### src/rtl/trap_ctrl_pkg.sv
// Shared definitions for the trap/interrupt sequencer: address width, FSM
// state and cause encodings, and the captured trap context.
package trap_ctrl_pkg;

  localparam int unsigned HBIT_ADDR = 47;
  localparam int unsigned ADDR_W    = HBIT_ADDR + 1;
  localparam int unsigned CAUSE_W   = 4;
  localparam int unsigned ST_W      = 2;

  localparam logic [ST_W-1:0] ST_IDLE    = 2'd0;
  localparam logic [ST_W-1:0] ST_DRAIN   = 2'd1;
  localparam logic [ST_W-1:0] ST_VECTOR  = 2'd2;
  localparam logic [ST_W-1:0] ST_HANDLER = 2'd3;

  localparam logic [CAUSE_W-1:0] CAUSE_SWI      = 4'd0;
  localparam logic [CAUSE_W-1:0] CAUSE_IRQ_BASE = 4'd1;

  typedef logic [ADDR_W-1:0] addr_t;

  typedef struct packed {
    addr_t               target;
    addr_t               ret;
    logic [CAUSE_W-1:0]  cause;
  } trap_ctx_t;

  // Handler address for IRQ line idx; wraps at the address width.
  function automatic addr_t irq_vector(input addr_t base, input addr_t stride,
                                       input addr_t idx);
    return base + idx * stride;
  endfunction

endpackage

### src/rtl/trap_arb.sv
// Combinational trap arbiter: SWI beats IRQs; among enabled pending IRQs the
// lowest index wins.
module trap_arb #(
  parameter int unsigned NUM_IRQ = 4,
  parameter int unsigned IDX_W   = 2
) (
  input  logic               swi_req,
  input  logic [NUM_IRQ-1:0] pend,
  input  logic               ie,
  output logic               grant_c,
  output logic               swi_c,
  output logic [IDX_W-1:0]   idx_c
);

  always_comb begin
    grant_c = 1'b0;
    swi_c   = 1'b0;
    idx_c   = '0;
    if (swi_req) begin
      grant_c = 1'b1;
      swi_c   = 1'b1;
    end else if (ie) begin
      // Scan downward so the last hit is the lowest index.
      for (int i = NUM_IRQ - 1; i >= 0; i--) begin
        if (pend[i]) begin
          grant_c = 1'b1;
          idx_c   = IDX_W'(i);
        end
      end
    end
  end

endmodule

### src/rtl/trap_ctrl.sv
// Trap/interrupt sequencer: accepts SWI/IRQ traps at EX, drains the pipeline,
// issues a single redirect with LR write, and tracks handler residency to RETI.
module trap_ctrl
  import trap_ctrl_pkg::*;
#(
  parameter int unsigned NUM_IRQ      = 4,
  parameter addr_t       VEC_BASE     = 48'h0000_0000_0200,
  parameter addr_t       VEC_STRIDE   = 48'h10,
  parameter int unsigned DRAIN_CYCLES = 2
) (
  input  logic               iw_clk,
  input  logic               iw_rst_n,
  input  logic [NUM_IRQ-1:0] iw_irq,
  input  logic               iw_ie,
  input  logic               iw_ex_valid,
  input  logic [ADDR_W-1:0]  iw_ex_pc,
  input  logic               iw_ex_branch_taken,
  input  logic [ADDR_W-1:0]  iw_ex_branch_pc,
  input  logic               iw_swi_req,
  input  logic [ADDR_W-1:0]  iw_swi_vec,
  input  logic               iw_reti,
  output logic               ow_flush,
  output logic               ow_redirect_valid,
  output logic [ADDR_W-1:0]  ow_redirect_pc,
  output logic               ow_lr_we,
  output logic [ADDR_W-1:0]  ow_lr_val,
  output logic               ow_ie_clr,
  output logic               ow_ie_set,
  output logic [CAUSE_W-1:0] ow_cause,
  output logic               ow_in_handler,
  output logic               ow_double_trap
);

  localparam int unsigned IDX_W = (NUM_IRQ > 1) ? $clog2(NUM_IRQ) : 1;
  localparam int unsigned CNT_W = (DRAIN_CYCLES > 1) ? $clog2(DRAIN_CYCLES) : 1;

  logic [ST_W-1:0]    state_q, state_d;
  logic [CNT_W-1:0]   cnt_q, cnt_d;
  logic [NUM_IRQ-1:0] irq_q, pend_q, pend_d, pend_clr, irq_rise;
  trap_ctx_t          ctx_q, ctx_d;

  logic               grant_c, swi_c;
  logic [IDX_W-1:0]   idx_c;

  logic               flush_d, redirect_d, ie_clr_d, ie_set_d, in_handler_d, double_trap_d;
  addr_t              redirect_pc_d, lr_val_d;

  assign irq_rise = iw_irq & ~irq_q;

  trap_arb #(
    .NUM_IRQ (NUM_IRQ),
    .IDX_W   (IDX_W)
  ) u_arb (
    .swi_req (iw_ex_valid & iw_swi_req),
    .pend    (pend_q),
    .ie      (iw_ie),
    .grant_c (grant_c),
    .swi_c   (swi_c),
    .idx_c   (idx_c)
  );

  // Next state, trap capture, pending update and next output values.
  always_comb begin
    state_d       = state_q;
    cnt_d         = cnt_q;
    ctx_d         = ctx_q;
    pend_clr      = '0;
    ie_set_d      = 1'b0;
    double_trap_d = 1'b0;

    case (state_q)
      ST_IDLE: begin
        if (iw_ex_valid && grant_c) begin
          state_d   = ST_DRAIN;
          cnt_d     = '0;
          ctx_d.ret = iw_ex_branch_taken ? iw_ex_branch_pc : iw_ex_pc + ADDR_W'(1);
          if (swi_c) begin
            ctx_d.target = iw_swi_vec;
            ctx_d.cause  = CAUSE_SWI;
          end else begin
            ctx_d.target    = irq_vector(VEC_BASE, VEC_STRIDE, ADDR_W'(idx_c));
            ctx_d.cause     = CAUSE_IRQ_BASE + CAUSE_W'(idx_c);
            pend_clr[idx_c] = 1'b1;
          end
        end
      end
      ST_DRAIN: begin
        if (cnt_q == CNT_W'(DRAIN_CYCLES - 1)) state_d = ST_VECTOR;
        else                                   cnt_d   = cnt_q + CNT_W'(1);
      end
      ST_VECTOR: state_d = ST_HANDLER;
      ST_HANDLER: begin
        // RETI takes precedence over a coincident SWI.
        if (iw_ex_valid && iw_reti) begin
          state_d  = ST_IDLE;
          ie_set_d = 1'b1;
        end else if (iw_ex_valid && iw_swi_req) begin
          double_trap_d = 1'b1;
        end
      end
      default: state_d = ST_IDLE;
    endcase

    pend_d = (pend_q & ~pend_clr) | irq_rise;

    flush_d       = (state_d == ST_DRAIN) || (state_d == ST_VECTOR);
    redirect_d    = (state_d == ST_VECTOR);
    ie_clr_d      = redirect_d;
    in_handler_d  = (state_d == ST_HANDLER);
    redirect_pc_d = redirect_d ? ctx_d.target : '0;
    lr_val_d      = redirect_d ? ctx_d.ret    : '0;
  end

  always_ff @(posedge iw_clk or negedge iw_rst_n) begin
    if (!iw_rst_n) begin
      state_q           <= ST_IDLE;
      cnt_q             <= '0;
      irq_q             <= '0;
      pend_q            <= '0;
      ctx_q             <= '0;
      ow_flush          <= 1'b0;
      ow_redirect_valid <= 1'b0;
      ow_redirect_pc    <= '0;
      ow_lr_we          <= 1'b0;
      ow_lr_val         <= '0;
      ow_ie_clr         <= 1'b0;
      ow_ie_set         <= 1'b0;
      ow_in_handler     <= 1'b0;
      ow_double_trap    <= 1'b0;
    end else begin
      state_q           <= state_d;
      cnt_q             <= cnt_d;
      irq_q             <= iw_irq;
      pend_q            <= pend_d;
      ctx_q             <= ctx_d;
      ow_flush          <= flush_d;
      ow_redirect_valid <= redirect_d;
      ow_redirect_pc    <= redirect_pc_d;
      ow_lr_we          <= redirect_d;
      ow_lr_val         <= lr_val_d;
      ow_ie_clr         <= ie_clr_d;
      ow_ie_set         <= ie_set_d;
      ow_in_handler     <= in_handler_d;
      ow_double_trap    <= double_trap_d;
    end
  end

  assign ow_cause = ctx_q.cause;

endmodule
### config.mk
export PLATFORM = asap7
export DESIGN_NAME = trap_ctrl
export DESIGN_NICKNAME = d
export VERILOG_FILES = /design/src/rtl/trap_ctrl_pkg.sv /design/src/rtl/trap_arb.sv /design/src/rtl/trap_ctrl.sv
export SDC_FILE = /design/constraint.sdc
export NUM_CORES = 1
export LEC_CHECK = 0
export ABC_AREA = 1
export BUFFER_PORTS_ARGS = -buffer_cell BUFx2_ASAP7_75t_R
export CAP_MARGIN = 40
export CORE_UTILIZATION = 50
export CORNER = BC
export CTS_BUF_LIST = BUFx8_ASAP7_75t_R
export DETAILED_ROUTE_END_ITERATION = 6
export PLACE_DENSITY_LB_ADDON = 0.05
export RECOVER_POWER = 50
export SYNTH_ARGS = -nofsm -noshare
export SYNTH_HDL_FRONTEND = slang
export SYNTH_SLANG_ARGS = --single-unit
### constraint.sdc
# times in ps, capacitances in fF
create_clock -name iw_clk -period 195 [get_ports iw_clk]
set_input_delay 39 -clock iw_clk [delete_from_list [all_inputs] [get_ports iw_clk]]
set_output_delay 39 -clock iw_clk [all_outputs]
set_load 2 [all_outputs]
# == After elaboration in Yosys (flattened, before gate mapping) ==
# Index checks and enable logic that the tools add are counted.
# word_totals
inputBits,155
regBits,212
latch_bits,0
output_inout_bits,107
word_cells,79
memories,0
ram_bits,0
rom_bits,0
# op_classes
magnitude_cmp,2
addsub,4
n_bitwise,6
n_reduce_logical,9
n_eq_ne,7
n_shift,0
div,0
mul,0
n_mux,37
# op_table
operator,count
2-to-1 mux 100 bit,2
2-to-1 mux 48 bit,4
adder 48 x 1 -> 48 bit (second input constant),1
2-to-1 mux 2 bit,9
2-to-1 mux 1 bit,15
2-to-1 mux 4 bit,3
adder 10 x 6 -> 11 bit (first input constant),1
bitwise AND 4 bit,2
equality test 2 bit (second input constant),4
inverter 4 bit,2
case mux 2 bit (4 select lines),1
equality test 2 x 1 -> 1 bit (second input constant),2
logical AND 1 bit,4
bitwise OR 4 bit,1
AND reduction 2 bit,2
adder 1 x 2 -> 3 bit (first input constant),1
less-than comparator 2 x 3 -> 1 bit (second input constant),1
2-to-1 mux 3 bit,1
demux 1 bit (select 2 bit),1
>= comparator 2 x 1 -> 1 bit (second input constant),1
zero test 2 bit,1
inequality test 2 bit (second input constant),1
case mux 1 bit (2 select lines),1
nonzero test 2 bit,1
3 further kinds,3

# == Depth between registers and ports, before layout ==
# Gate-level depths: netlist of the first run.
# depth
depth_word,16
mapped_depth,9
depth_no_buf,9

# == Hierarchy ==
# From an unflattened synthesis of the first run, not the netlist that was laid out.
# unflattened
cells_unflattened,1199
area_unflattened_um2,163.209
# modules_own_cells
mod,instances,cells_per_inst,seq_area_each_um2,area_each_um2
trap_ctrl,1,1184,79.986,161.896
trap_arb,1,15,0.000,1.312

# == Worst setup path before layout of the first run ==
# Ideal clock, no wire load.
# synth_path
kind,reg-to-reg
from,register pend_q[3]
to,register ctx_q[19] in the netlist's numbering
setup_time_ps,15.0
required_ps,180.0
period_less_slack_ps,202.7
n_path_buf,3
arrival_time_ps,187.8
slack_ps,-7.7
path_stages_with_launch,9
cell_sequence,DFFASRHQNx1 > AND4x1 > OAI21x1 > NAND2x2 > BUFx6f > BUFx4f > BUFx6f > NOR2x1 > AOI21x1
# synth_rtl
element,line_no,rtl
from (decl),trap_ctrl.sv:39,"logic [NUM_IRQ-1:0] irq_q, pend_q, pend_d, pend_clr, irq_rise;"
from (signal assigned),trap_ctrl.sv:134,pend_q <= pend_d;
to (signal assigned),trap_ctrl.sv:135,ctx_q <= ctx_d;
to (decl),trap_ctrl.sv:40,"trap_ctx_t ctx_q, ctx_d;"

==> results of run 1 <==
==> worst paths after layout <==
path                                           from                           end  slack (ps)  depth (start not counted)
min in group asynchronous                  iw_rst_n  ow_redirect_pc[25]$_DFF_PN0_          20                          3
worst max register to register  pend_q[2]$_DFF_PN0_  ow_redirect_pc[13]$_DFF_PN0_          -6                          7
worst min-delay path                 iw_swi_vec[30]           ctx_q[82]$_DFF_PN0_           2                          3
worst max-delay path            pend_q[2]$_DFF_PN0_  ow_redirect_pc[13]$_DFF_PN0_          -6                          7
max in group asynchronous                  iw_rst_n           ctx_q[41]$_DFF_PN0_          88                          4
worst min register to register  ctx_q[61]$_DFF_PN0_           ctx_q[61]$_DFF_PN0_          38                          1
==> area by class of cell <==
cell class | count | area, sq um | share of cell area [%]
Timing Repair Buffer | 499 | 39.88 | 18.41
Tap cell | 132 | 3.849 | 1.777
Multi-Input combinational cell | 652 | 66.88 | 30.87
Sequential cell | 211 | 79.99 | 36.92
Tie cell | 212 | 9.273 | 4.280
Inverter | 238 | 10.45 | 4.825
Clock inverter | 11 | 0.9040 | 0.4173
Clock buffer | 31 | 5.424 | 2.504
==> worst max-delay path, delay by kind of cell, from the launching register on <==
family | cells | cell delay (ps)
AND/OR/NAND/NOR | 3 | 66
flip-flops | 1 | 44
AO/OA/AOI/OAI | 2 | 31
buffers and inverters | 2 | 39
==> layout by cell type, fill, tap and decap left out, types with 11 or more instances in the layout <==
master / Yosys / layout
AND2x2: 96 / 96
AND3x1: 17 / 17
AND4x1: 30 / 30
AO21x1: 50 / 50
AO22x2: 45 / 45
AOI21x1: 59 / 59
BUFx2: 36 / 379
BUFx3: 8 / 95
BUFx6f: 5 / 19
BUFx8: 0 / 31
DFFASRHQNx1: 211 / 211
INVx1: 236 / 242
NAND2x1: 123 / 121
NOR2x1: 124 / 124
OAI21x1: 40 / 40
TIEHIx1: 1 / 211
XOR2x2: 11 / 11
==> sequential cells by signal, indices dropped and copies added, names as in the netlist <==
register / cells
ow_ie_set: 1
ow_lr_val: 48
ow_ie_clr: 1
pend_q: 4
cnt_q: 1
ow_in_handler: 1
ow_flush: 1
ow_redirect_pc: 48
state_q: 2
ctx_q: 96
ow_cause: 3
irq_q: 4
ow_double_trap: 1
==> metrics by stage <==
stage	setup TNS [ps]	std cells	hold WS, ps
finish	-256.6	1986	2.133
global route	-621.7	1986	0.02899
CTS	0	1971	0.005558
detailed placement	-450.6	1822	36.90
global placement	-394.6	1822	36.26
floorplan	-463.6	1364	22.10
==> routing by layer <==
metal  part of all wire [%]  track usage, %  wire length, um
M2                       35           24.44             1276
M3                       51           23.34             1854
M4                      9.4           2.268              344
M7                        0               0                0
M6                        0               0                0
M5                      5.0           3.353              184
==> report_power, final <==
part | switching [mW] | internal, mW | leakage (nW) | total, mW
Clock | 0.579 | 0.736 | 5.13 | 1.31
Combinational | 1.32 | 1.17 | 79.6 | 2.50
Sequential | 0.212 | 2.23 | 23.1 | 2.44
Total | 2.11 | 4.14 | 108 | 6.25
==> cell families (layout without fill, tap and decap cells) <==
family | count (synthesis) | after routing | synth area share (%)
xor gates and xnor gates | 17 | 17 | 1.686
DFF | 211 | 211 | 49.46
other | 2 | 212 | 0.05410
buffers and inverters | 289 | 779 | 9.197
and+or+nand+nor | 422 | 422 | 24.24
AOI/OAI and AO/OA | 213 | 213 | 15.35
==> repair_timing <==
action / 4_1_cts / 5_1_grt
hold buffers: 103 / 6
pin swaps: 3 / 4
cloned: 0 / 3
endpoints found under the hold margin: 99 / 6
setup endpoints to repair: 85 / 83
setup buffers: 4 / 6
resized for setup: 2 / 15
==> flow_metrics.env, run 1 <==
export IMPL_period_share_pct=103.0
export IMPL_yosysTopAreaCell="DFFASRHQNx1"
export IMPL_cts_tree="built"
export IMPL_fillers=1811
export IMPL_vdd_drop_max_mv=7.886
export IMPL_grt_first_pass_wirelength_um=5726
export IMPL_max_cap_violations=0
export IMPL_yosys_warnings=1
export IMPL_ys_ff_latch=211
export IMPL_synth_top_area_share_pct=49.46
export IMPL_final_layout_size_suffix_gt1_share_pct=38.51
export IMPL_dieHeight_um=19.98
export IMPL_stdcell_area_sq_um=216.6
export IMPL_leakagePower_nw=107.8
export IMPL_cts_sinks=211
export IMPL_place_hpwl_um=2847
export IMPL_avgRoutedWirePerCell_um=1.843
export IMPL_maxClockFrequency_mhz=4979
export IMPL_numCtsBuffers=24
export IMPL_start_util_pct=50.62
export IMPL_fin_util_pct=67.81
export IMPL_htreeDepth=1
export IMPL_avgViaCountPerCell=6.073
export IMPL_synth_cell_type_count=32
export IMPL_fin_nets=1993
export IMPL_drcViolationCount=0
export IMPL_yosys_top_cells_count="INVx1, DFFASRHQNx1, NOR2x1"
export IMPL_report_final_slew_viol_count=0
export IMPL_placed_cell_area_sq_um=201.1
export IMPL_num_rows=66
export IMPL_drt_wl_total_um=3660
export IMPL_antennaDiodeCount=0
export IMPL_path_clk_slew_ps=12
export IMPL_insertion_delay_ps=63
export IMPL_synth_cells=1154
export IMPL_port_buffers=260
export IMPL_ios=262
export IMPL_fin_crit_ps=200.8
export IMPL_grt_setup_unrepaired="true"
export IMPL_grt_pass1_vias=11720
export IMPL_hold_class="input port to flip-flop"
export IMPL_postSynthAreaPerCell_sq_um=0.1401
export IMPL_drtAntennaViolNets=0
export IMPL_tightest_slew_ps=160.6
export IMPL_synth_ff_type="DFFASRHQNx1"
export IMPL_grt_overflow_total=0
export IMPL_dr_pass1_iters=4
export IMPL_slowest_delay_ps=44
export IMPL_area_growth_pct=33.97
export IMPL_cts_max_path_buffers=3
export IMPL_dieArea_sq_um=399.3
export IMPL_netlist_top_cells_area="DFFASRHQNx1, NOR2x1, NAND2x1"
export IMPL_outcome="complete, but fails checks"
export IMPL_drt_iter0_markers=206
export IMPL_die_width_um=19.98
export IMPL_grtUsageTotal_pct=10.96
export IMPL_required_ps=243
export IMPL_pwr_density_cell_nw_per_um2=28860
export IMPL_vias=12060
export IMPL_path_common_cell="BUFx6f"
export IMPL_criticalPathCategory="flip-flop to flip-flop"
export IMPL_crit_path_start_kind="flip-flop"
export IMPL_timing_hold_violations_final=0
export IMPL_cp_arrival_ps=249
export IMPL_synth_area_sq_um=161.7
export IMPL_critPathMaxFanout=11
export IMPL_crit_slowest_cell="DFFASRHQNx1"
export IMPL_clock_skew_ps=5.654
export IMPL_failed_checks="negative setup slack"
export IMPL_synth_most_common_cell="INVx1"
export IMPL_routabilityCongestion=0.5900
export IMPL_seq_area_frac_synth_pct=49.46
export IMPL_setup_viol=77
export IMPL_crit_chain="AND4x1, OAI21x1, NAND2x2, BUFx6f, BUFx6f, AO22x2, AND2x2"
export IMPL_root_buffer="BUFx8"
export IMPL_core_area_sq_um=319.5
export IMPL_critPathCaptureType="flip-flop"
export IMPL_slew_headroom_pct=49.81
export IMPL_total_power_mw=6.253
export IMPL_setup_slack_ps=-5.826
export IMPL_grt_max_degree=57
export IMPL_dp_slack_ps=-15.02
export IMPL_postSynth_asyncResetShare_pct=100.0
Power figures use the tool's default switching activity.
==> run 2, diff against run 1 <==
--- a/config.mk
+++ b/config.mk
@@ -5,7 +5,6 @@
 export SDC_FILE = /design/constraint.sdc
 export NUM_CORES = 1
 export LEC_CHECK = 0
-export ABC_AREA = 1
 export BUFFER_PORTS_ARGS = -buffer_cell BUFx2_ASAP7_75t_R
 export CAP_MARGIN = 40
 export CORE_UTILIZATION = 50
==> run 2 against run 1 <==
  * Setup slack lost 1.8 ps
  * Critical path depth is the same
  * Register-to-register slack worse by 2 ps
  * Utilization up 0.43 points
  * Final area fell by 11%
  * Sequential power rose by 5%
  * Die area down 9.5%
  * Critical path type unchanged
  * Cell count shrank 15%
  * The run still ends with negative setup slack unresolved
  * Clock power is essentially flat
  * Via count is 11% lower
==> flow_metrics.env, run 2 <==
export IMPL_combinationalPowerShare_pct=36.7
export IMPL_synth_most_common_cell="DFFASRHQNx1"
export IMPL_dieHeight_um=19.01
export IMPL_m3WireLength_um=1625
export IMPL_tightest_slew_ps=160.5
export IMPL_routabilityCongestion=0.5456
export IMPL_port_buffers=260
export IMPL_dieArea_sq_um=361.2
export IMPL_synth_ff_type="DFFASRHQNx1"
export IMPL_drt_iter0_markers=248
export IMPL_period_share_pct=103.9
export IMPL_synth_area_sq_um=144.6
export IMPL_grtUsageTotal_pct=10.96
export IMPL_vias=10710
export IMPL_clkPwrFrac_pct=21.7
export IMPL_cts_max_path_buffers=3
export IMPL_synth_top_area_share_pct=55.32
export IMPL_fillers=1591
export IMPL_ys_ff_latch=211
export IMPL_timing_hold_violations_final=0
export IMPL_max_cap_violations=0
export IMPL_seq_power_share_pct=41.6
export IMPL_maxClockFrequency_mhz=4936
export IMPL_die_width_um=19.01
export IMPL_p_int_mw=4.223
export IMPL_place_hpwl_um=2479
export IMPL_slew_headroom_pct=49.84
export IMPL_avgViaCountPerCell=6.320
export IMPL_crit_path_start_kind="flip-flop"
export IMPL_fin_nets=1712
export IMPL_insertion_delay_ps=62
export IMPL_cts_tree="built"
export IMPL_total_power_mw=6.169
export IMPL_netlist_top_cells_area="DFFASRHQNx1, INVx1, BUFx2"
export IMPL_placed_cells=1572
export IMPL_crit_chain="AND4x1, NOR2x1, OA21x2, BUFx6f, NAND2x2, OA211x2, AND2x2"
export IMPL_synth_cells=966
export IMPL_vdd_drop_max_mv=12.33
export IMPL_grt_max_degree=47
export IMPL_grt_pass1_vias=10210
export IMPL_final_setup_tns_ps=-262.5
export IMPL_regMostFlops="ctx_q"
export IMPL_numCtsBuffers=24
export IMPL_critPathCaptureType="flip-flop"
export IMPL_synth_cell_type_count=37
export IMPL_yosys_warnings=1
export IMPL_start_util_pct=50.94
export IMPL_pwr_density_cell_nw_per_um2=31850
export IMPL_grt_first_pass_wirelength_um=5148
export IMPL_m2Wirelength_um=1149
export IMPL_wl_m4_um=386
export IMPL_layout_cells_non_filler=1695
export IMPL_root_buffer="BUFx8"
export IMPL_drt_wl_total_um=3347
export IMPL_p_switching_mw=1.947
export IMPL_cts_sinks=211
export IMPL_postSynth_asyncResetShare_pct=100.0
export IMPL_dr_pass1_iters=4
export IMPL_report_final_slew_viol_count=0
export IMPL_critPathMaxFanout=12
export IMPL_cp_arrival_ps=251
export IMPL_path_clk_slew_ps=12
export IMPL_largest_reg_flops=96
export IMPL_final_common_cell="BUFx2"
export IMPL_criticalPathCategory="flip-flop to flip-flop"
export IMPL_grt_overflow_total=0
export IMPL_min_path_cells=4
export IMPL_antennaDiodeCount=0
export IMPL_slowest_delay_ps=44
export IMPL_yosys_top_cells_count="DFFASRHQNx1, INVx1, BUFx2"
export IMPL_hold_class="input port to flip-flop"
export IMPL_postSynthAreaPerCell_sq_um=0.1497
export IMPL_drtAntennaViolNets=0
export IMPL_core_area_sq_um=283.8
export IMPL_setup_slack_ps=-7.593
export IMPL_yosysTopAreaCell="DFFASRHQNx1"
export IMPL_clock_skew_ps=3.861
export IMPL_fin_util_pct=68.24
export IMPL_seq_area_frac_synth_pct=55.32
export IMPL_htreeDepth=1
export IMPL_avgRoutedWirePerCell_um=1.975
export IMPL_reg_top3="ctx_q x96, ow_lr_val x48, ow_redirect_pc x48"
export IMPL_failed_checks="negative setup slack"
export IMPL_final_layout_size_suffix_gt1_share_pct=42.39
export IMPL_area_growth_pct=33.96
export IMPL_ios=262
export IMPL_r2r_cells=7
export IMPL_fin_crit_ps=202.6
export IMPL_setup_viol=83
export IMPL_num_rows=62
export IMPL_mostFrequentLayoutCells="BUFx2, DFFASRHQNx1, TIEHIx1"
export IMPL_required_ps=243
export IMPL_switching_share_pct=31.55
export IMPL_drcViolationCount=0
export IMPL_leakagePower_nw=97.98
export IMPL_outcome="complete, but fails checks"
export IMPL_crit_slowest_cell="DFFASRHQNx1"
export IMPL_grt_setup_unrepaired="true"
## run 2: cell types whose count changed after synthesis, sizes merged, moves of 28 or more
cell	previous run	this run
NAND2	128	26
NOR2	126	27
BUF	51	106
AO32	0	45
AO22	47	3
OAI21	40	4
INV	238	203
AOI21	59	26
AND3	17	45
## run 2: layout make-up
cell class | count | area, sq um | share of cell area (%)
tie | 212 | 9.273 | 4.787
sequential | 211 | 79.99 | 41.29
clock buffer | 33 | 5.774 | 2.981
tap | 124 | 3.616 | 1.867
clock inverter | 7 | 0.3937 | 0.2032
inverter | 203 | 8.894 | 4.592
multi-input combinational | 444 | 47.97 | 24.76
timing repair buffer | 461 | 37.79 | 19.51
## run 2: power groups by stage
stage	sequential, mW	clock (mW)	combinational [mW]
floorplan	2.58	0	1.83
global placement	2.60	0	2.14
detailed placement	2.60	0	2.16
CTS	2.57	1.35	2.22
global route	2.59	1.40	2.38
finish	2.57	1.34	2.26
## run 2: kinds of logic (layout without fill, tap and decap cells)
kind of cell	Yosys count	in the layout	synth area share [%]
compound gates	160	160	12.61
flops	211	211	55.32
simple gates	242	242	15.51
xor+xnor	42	42	4.719
buf+inv	309	704	11.78
other cells	2	212	0.06050
## run 2: per-stage QoR
stage / hold slack (ps) / worst slack [ps] / cell area [sq um]
5_1_grt: 1.791 / -13.99 / 193.7
2_1_floorplan: 22.10 / -29.36 / 156.0
4_1_cts: 0.8840 / -7.401 / 192.0
3_3_place_gp: 36.39 / -40.42 / 180.5
3_5_place_dp: 36.43 / -42.51 / 180.5
6_report: 3.320 / -7.593 / 193.7
## run 2: path summary, 6_finish.rpt
| kind | start | to | slack, ps |
|---|---|---|---|
| setup / recovery | pend_q[3]$_DFF_PN0_ | ow_lr_val[16]$_DFF_PN0_ | -8 |
| hold / removal | iw_ex_branch_pc[45] | ctx_q[49]$_DFF_PN0_ | 3 |
| setup reg to reg | pend_q[3]$_DFF_PN0_ | ow_lr_val[16]$_DFF_PN0_ | -8 |
| hold reg to reg | ctx_q[4]$_DFF_PN0_ | ctx_q[4]$_DFF_PN0_ | 37 |
| max in group asynchronous | iw_rst_n | ow_redirect_pc[15]$_DFF_PN0_ | 77 |
| min in group asynchronous | iw_rst_n | ow_lr_val[35]$_DFF_PN0_ | 17 |
## run 2: critical path: cells and delay by family, from the launching register on
| family | cells | cell delay [ps] |
|---|---|---|
| flops | 1 | 44 |
| buf+inv | 1 | 20 |
| simple gates | 4 | 68 |
| compound gates | 2 | 52 |
## run 2: metal layers
| layer | GRT usage [%] | up-vias | part of all wire, % |
|---|---|---|---|
| M7 | 0 | - | 0 |
| M2 | 24.67 | 5769 | 34 |
| M4 | 3.333 | 176 | 12 |
| M1 | - | 4025 | - |
| M5 | 3.822 | 2 | 5.5 |
| M6 | 0 | 0 | 0 |
| M3 | 22.23 | 741 | 49 |
## run 2: timing repair
action                                  CTS  global route
setup buffers                             4             9
endpoints found under the setup margin   50           112
hold endpoints to repair                 88             0
gates cloned                              2             3
pin swaps                                 7            21
gates resized for setup                   3            22
hold buffers                             65             0
==> run 3, diff against run 2 <==
--- a/config.mk
+++ b/config.mk
@@ -7,12 +7,13 @@
 export LEC_CHECK = 0
 export BUFFER_PORTS_ARGS = -buffer_cell BUFx2_ASAP7_75t_R
 export CAP_MARGIN = 40
-export CORE_UTILIZATION = 50
+export CORE_UTILIZATION = 40
 export CORNER = BC
 export CTS_BUF_LIST = BUFx8_ASAP7_75t_R
 export DETAILED_ROUTE_END_ITERATION = 6
 export PLACE_DENSITY_LB_ADDON = 0.05
 export RECOVER_POWER = 50
+export SKIP_CTS_REPAIR_TIMING = 1
 export SYNTH_ARGS = -nofsm -noshare
 export SYNTH_HDL_FRONTEND = slang
 export SYNTH_SLANG_ARGS = --single-unit
==> run 3 against run 2 <==
  * The run still ends with negative setup slack unresolved
  * Power decreased by 0.93%
  * Combinational power about the same
  * Critical path depth up 1
  * Fmax shrank 1.4%
  * Non-clock buffer count is 1 higher
  * Clock power shrank 6%
  * Count of clock-buffer cells in the layout fell by 5
  * Wire length is 5.6% higher
  * Utilization fell by 14 points
  * Sequential power about the same
  * Clock skew rose by 0.57 ps
==> flow_metrics.env, run 3 (synthesized netlist as in run 2, its figures left out) <==
export IMPL_outcome="complete, but fails checks"
export IMPL_failed_checks="negative setup slack"
export IMPL_reg_top3="ctx_q x96, ow_lr_val x48, ow_redirect_pc x48"
export IMPL_area_growth_pct=34.12
export IMPL_leakagePower_nw=98.41
export IMPL_largest_reg_flops=96
export IMPL_m3WireLength_um=1661
export IMPL_cp_arrival_ps=254
export IMPL_r2r_cells=8
export IMPL_dr_pass1_iters=4
export IMPL_grt_setup_unrepaired="true"
export IMPL_critPathMaxFanout=6
export IMPL_combinationalPowerShare_pct=37.4
export IMPL_top_layer_used="M5"
export IMPL_die_width_um=21.01
export IMPL_grt_max_degree=46
export IMPL_stdcell_area_sq_um=193.9
export IMPL_timing_rr_end="ow_lr_val[16]$_DFF_PN0_"
export IMPL_place_hpwl_um=2578
export IMPL_seqCellArea_sq_um=79.99
export IMPL_slew_headroom_pct=51.23
export IMPL_period_share_pct=105.4
export IMPL_crit_path_start_kind="flip-flop"
export IMPL_final_layout_size_suffix_gt1_share_pct=42.45
export IMPL_grt_overflow_total=0
export IMPL_vdd_drop_max_mv=8.511
export IMPL_min_path_cells=4
export IMPL_routabilityCongestion=0.5649
export IMPL_grt_first_pass_wirelength_um=5227
export IMPL_critPathCaptureType="flip-flop"
export IMPL_m2Wirelength_um=1288
export IMPL_p_switching_mw=1.971
export IMPL_cts_max_path_buffers=3
export IMPL_cts_tree="built"
export IMPL_clkPwrFrac_pct=20.6
export IMPL_r2r_start="pend_q[3]$_DFF_PN0_"
export IMPL_cts_sinks=211
export IMPL_tightest_slew_ps=156.1
export IMPL_grt_pass1_vias=9995
export IMPL_avgViaCountPerCell=6.210
export IMPL_multi_input_area_sq_um=48.20
export IMPL_fillers=2073
export IMPL_seq_power_share_pct=42.0
export IMPL_dieArea_sq_um=441.5
export IMPL_htreeDepth=1
export IMPL_numCtsBuffers=26
export IMPL_num_rows=70
export IMPL_start_util_pct=40.36
export IMPL_required_ps=243
export IMPL_antennaDiodeCount=0
export IMPL_hold_class="input port to flip-flop"
export IMPL_drcViolationCount=0
export IMPL_avgRoutedWirePerCell_um=2.059
export IMPL_fin_nets=1716
export IMPL_final_common_cell="BUFx2"
export IMPL_pwr_density_cell_nw_per_um2=31520
export IMPL_max_cap_violations=0
export IMPL_vias=10660
export IMPL_insertion_delay_ps=63
export IMPL_ios=262
export IMPL_switching_share_pct=32.25
export IMPL_mostFrequentLayoutCells="BUFx2, INVx1, DFFASRHQNx1, TIEHIx1, BUFx3"
export IMPL_timing_hold_violations_final=0
export IMPL_path_clk_slew_ps=12
export IMPL_clock_skew_ps=4.427
export IMPL_rrSetupSlack_ps=-10
export IMPL_wl_m4_um=388
export IMPL_port_buffers=260
export IMPL_fin_crit_ps=205.5
export IMPL_placed_cell_area_sq_um=180.1
export IMPL_drtAntennaViolNets=0
export IMPL_final_setup_tns_ps=-586.2
export IMPL_root_buffer="BUFx8"
export IMPL_p_int_mw=4.141
export IMPL_setup_viol=109
export IMPL_criticalPathCategory="flip-flop to flip-flop"
export IMPL_setup_slack_ps=-10.47
export IMPL_drt_iter0_markers=188
export IMPL_hold_end="ctx_q[49]$_DFF_PN0_"
export IMPL_drt_wl_total_um=3533
export IMPL_dieHeight_um=21.01
export IMPL_core_area_sq_um=358.2
export IMPL_report_final_slew_viol_count=0
export IMPL_min_from="iw_ex_branch_pc[45]"
export IMPL_grtUsageTotal_pct=9.340
export IMPL_regMostFlops="ctx_q"
export IMPL_maxClockFrequency_mhz=4867
run 3: cell types whose count changed in the layout (fill, tap and decap cells not counted), sizes merged:
| cell | delta |
|---|---|
| BUF | -4 |
| INV | +8 |
| OA21 | +1 |
run 3: how the worst max path moves through the flow:
stage | from | cells past startpoint | end | slack [ps]
2_1_floorplan | iw_ex_pc[1] | 7 | ctx_q[49]$_DFF_PN0_ | -29
3_3_place_gp | iw_ex_pc[1] | 8 | ow_lr_val[21]$_DFF_PN0_ | -45
3_5_place_dp | iw_ex_pc[1] | 8 | ow_lr_val[21]$_DFF_PN0_ | -46
4_1_cts | pend_q[0]$_DFF_PN0_ | 7 | ow_lr_val[43]$_DFF_PN0_ | -15
5_1_grt | pend_q[0]$_DFF_PN0_ | 7 | ow_lr_val[3]$_DFF_PN0_ | -17
6_report | pend_q[3]$_DFF_PN0_ | 8 | ow_lr_val[16]$_DFF_PN0_ | -10
run 3: routing by layer:
metal / vias to the layer above / global-route usage, %
M1: 4039 / -
M2: 5804 / 21.24
M3: 630 / 18.06
M4: 184 / 3.449
M5: 0 / 3.443
M6: 0 / 0
M7: - / 0
run 3: worst max-delay path, stage by stage, from the launching register on:
cell and delay, ps:
DFFASRHQNx1 43, AND4x1 25, NOR2x1 15, BUFx3 17, OA21x2 23, BUFx3 17, NAND2x2 11, OA211x2 23
AND2x2 15
run 3: final cells by class:
cell class	count	share of cell area, %
timing repair buffer	462	19.49
tap	140	2.105
clock inverter	15	0.4135
multi-input combinational	445	24.86
inverter	203	4.586
tie	212	4.782
sequential	211	41.24
clock buffer	28	2.526
run 3: power groups by stage:
stage          clock network, mW  registers [mW]  logic, mW
4_1_cts                     1.28            2.57       2.19
3_3_place_gp                   0            2.60       2.17
3_5_place_dp                   0            2.59       2.18
2_1_floorplan                  0            2.58       1.83
5_1_grt                     1.33            2.59       2.42
6_report                    1.26            2.57       2.29
run 3: per-stage QoR:
| step | setup WS, ps | power [mW] | hold slack [ps] | std cells | util [%] |
|---|---|---|---|---|---|
| 2_1_floorplan | -29.36 | 4.401 | 22.10 | 1176 | - |
| 3_3_place_gp | -44.93 | 4.766 | 36.36 | 1579 | 50.28 |
| 3_5_place_dp | -46.19 | 4.779 | 36.71 | 1579 | 50.28 |
| 4_1_cts | -14.76 | 6.029 | -27.91 | 1622 | 51.88 |
| 5_1_grt | -17.44 | 6.334 | -0.3921 | 1716 | 54.14 |
| 6_report | -10.47 | 6.112 | 2.535 | 1716 | 54.14 |
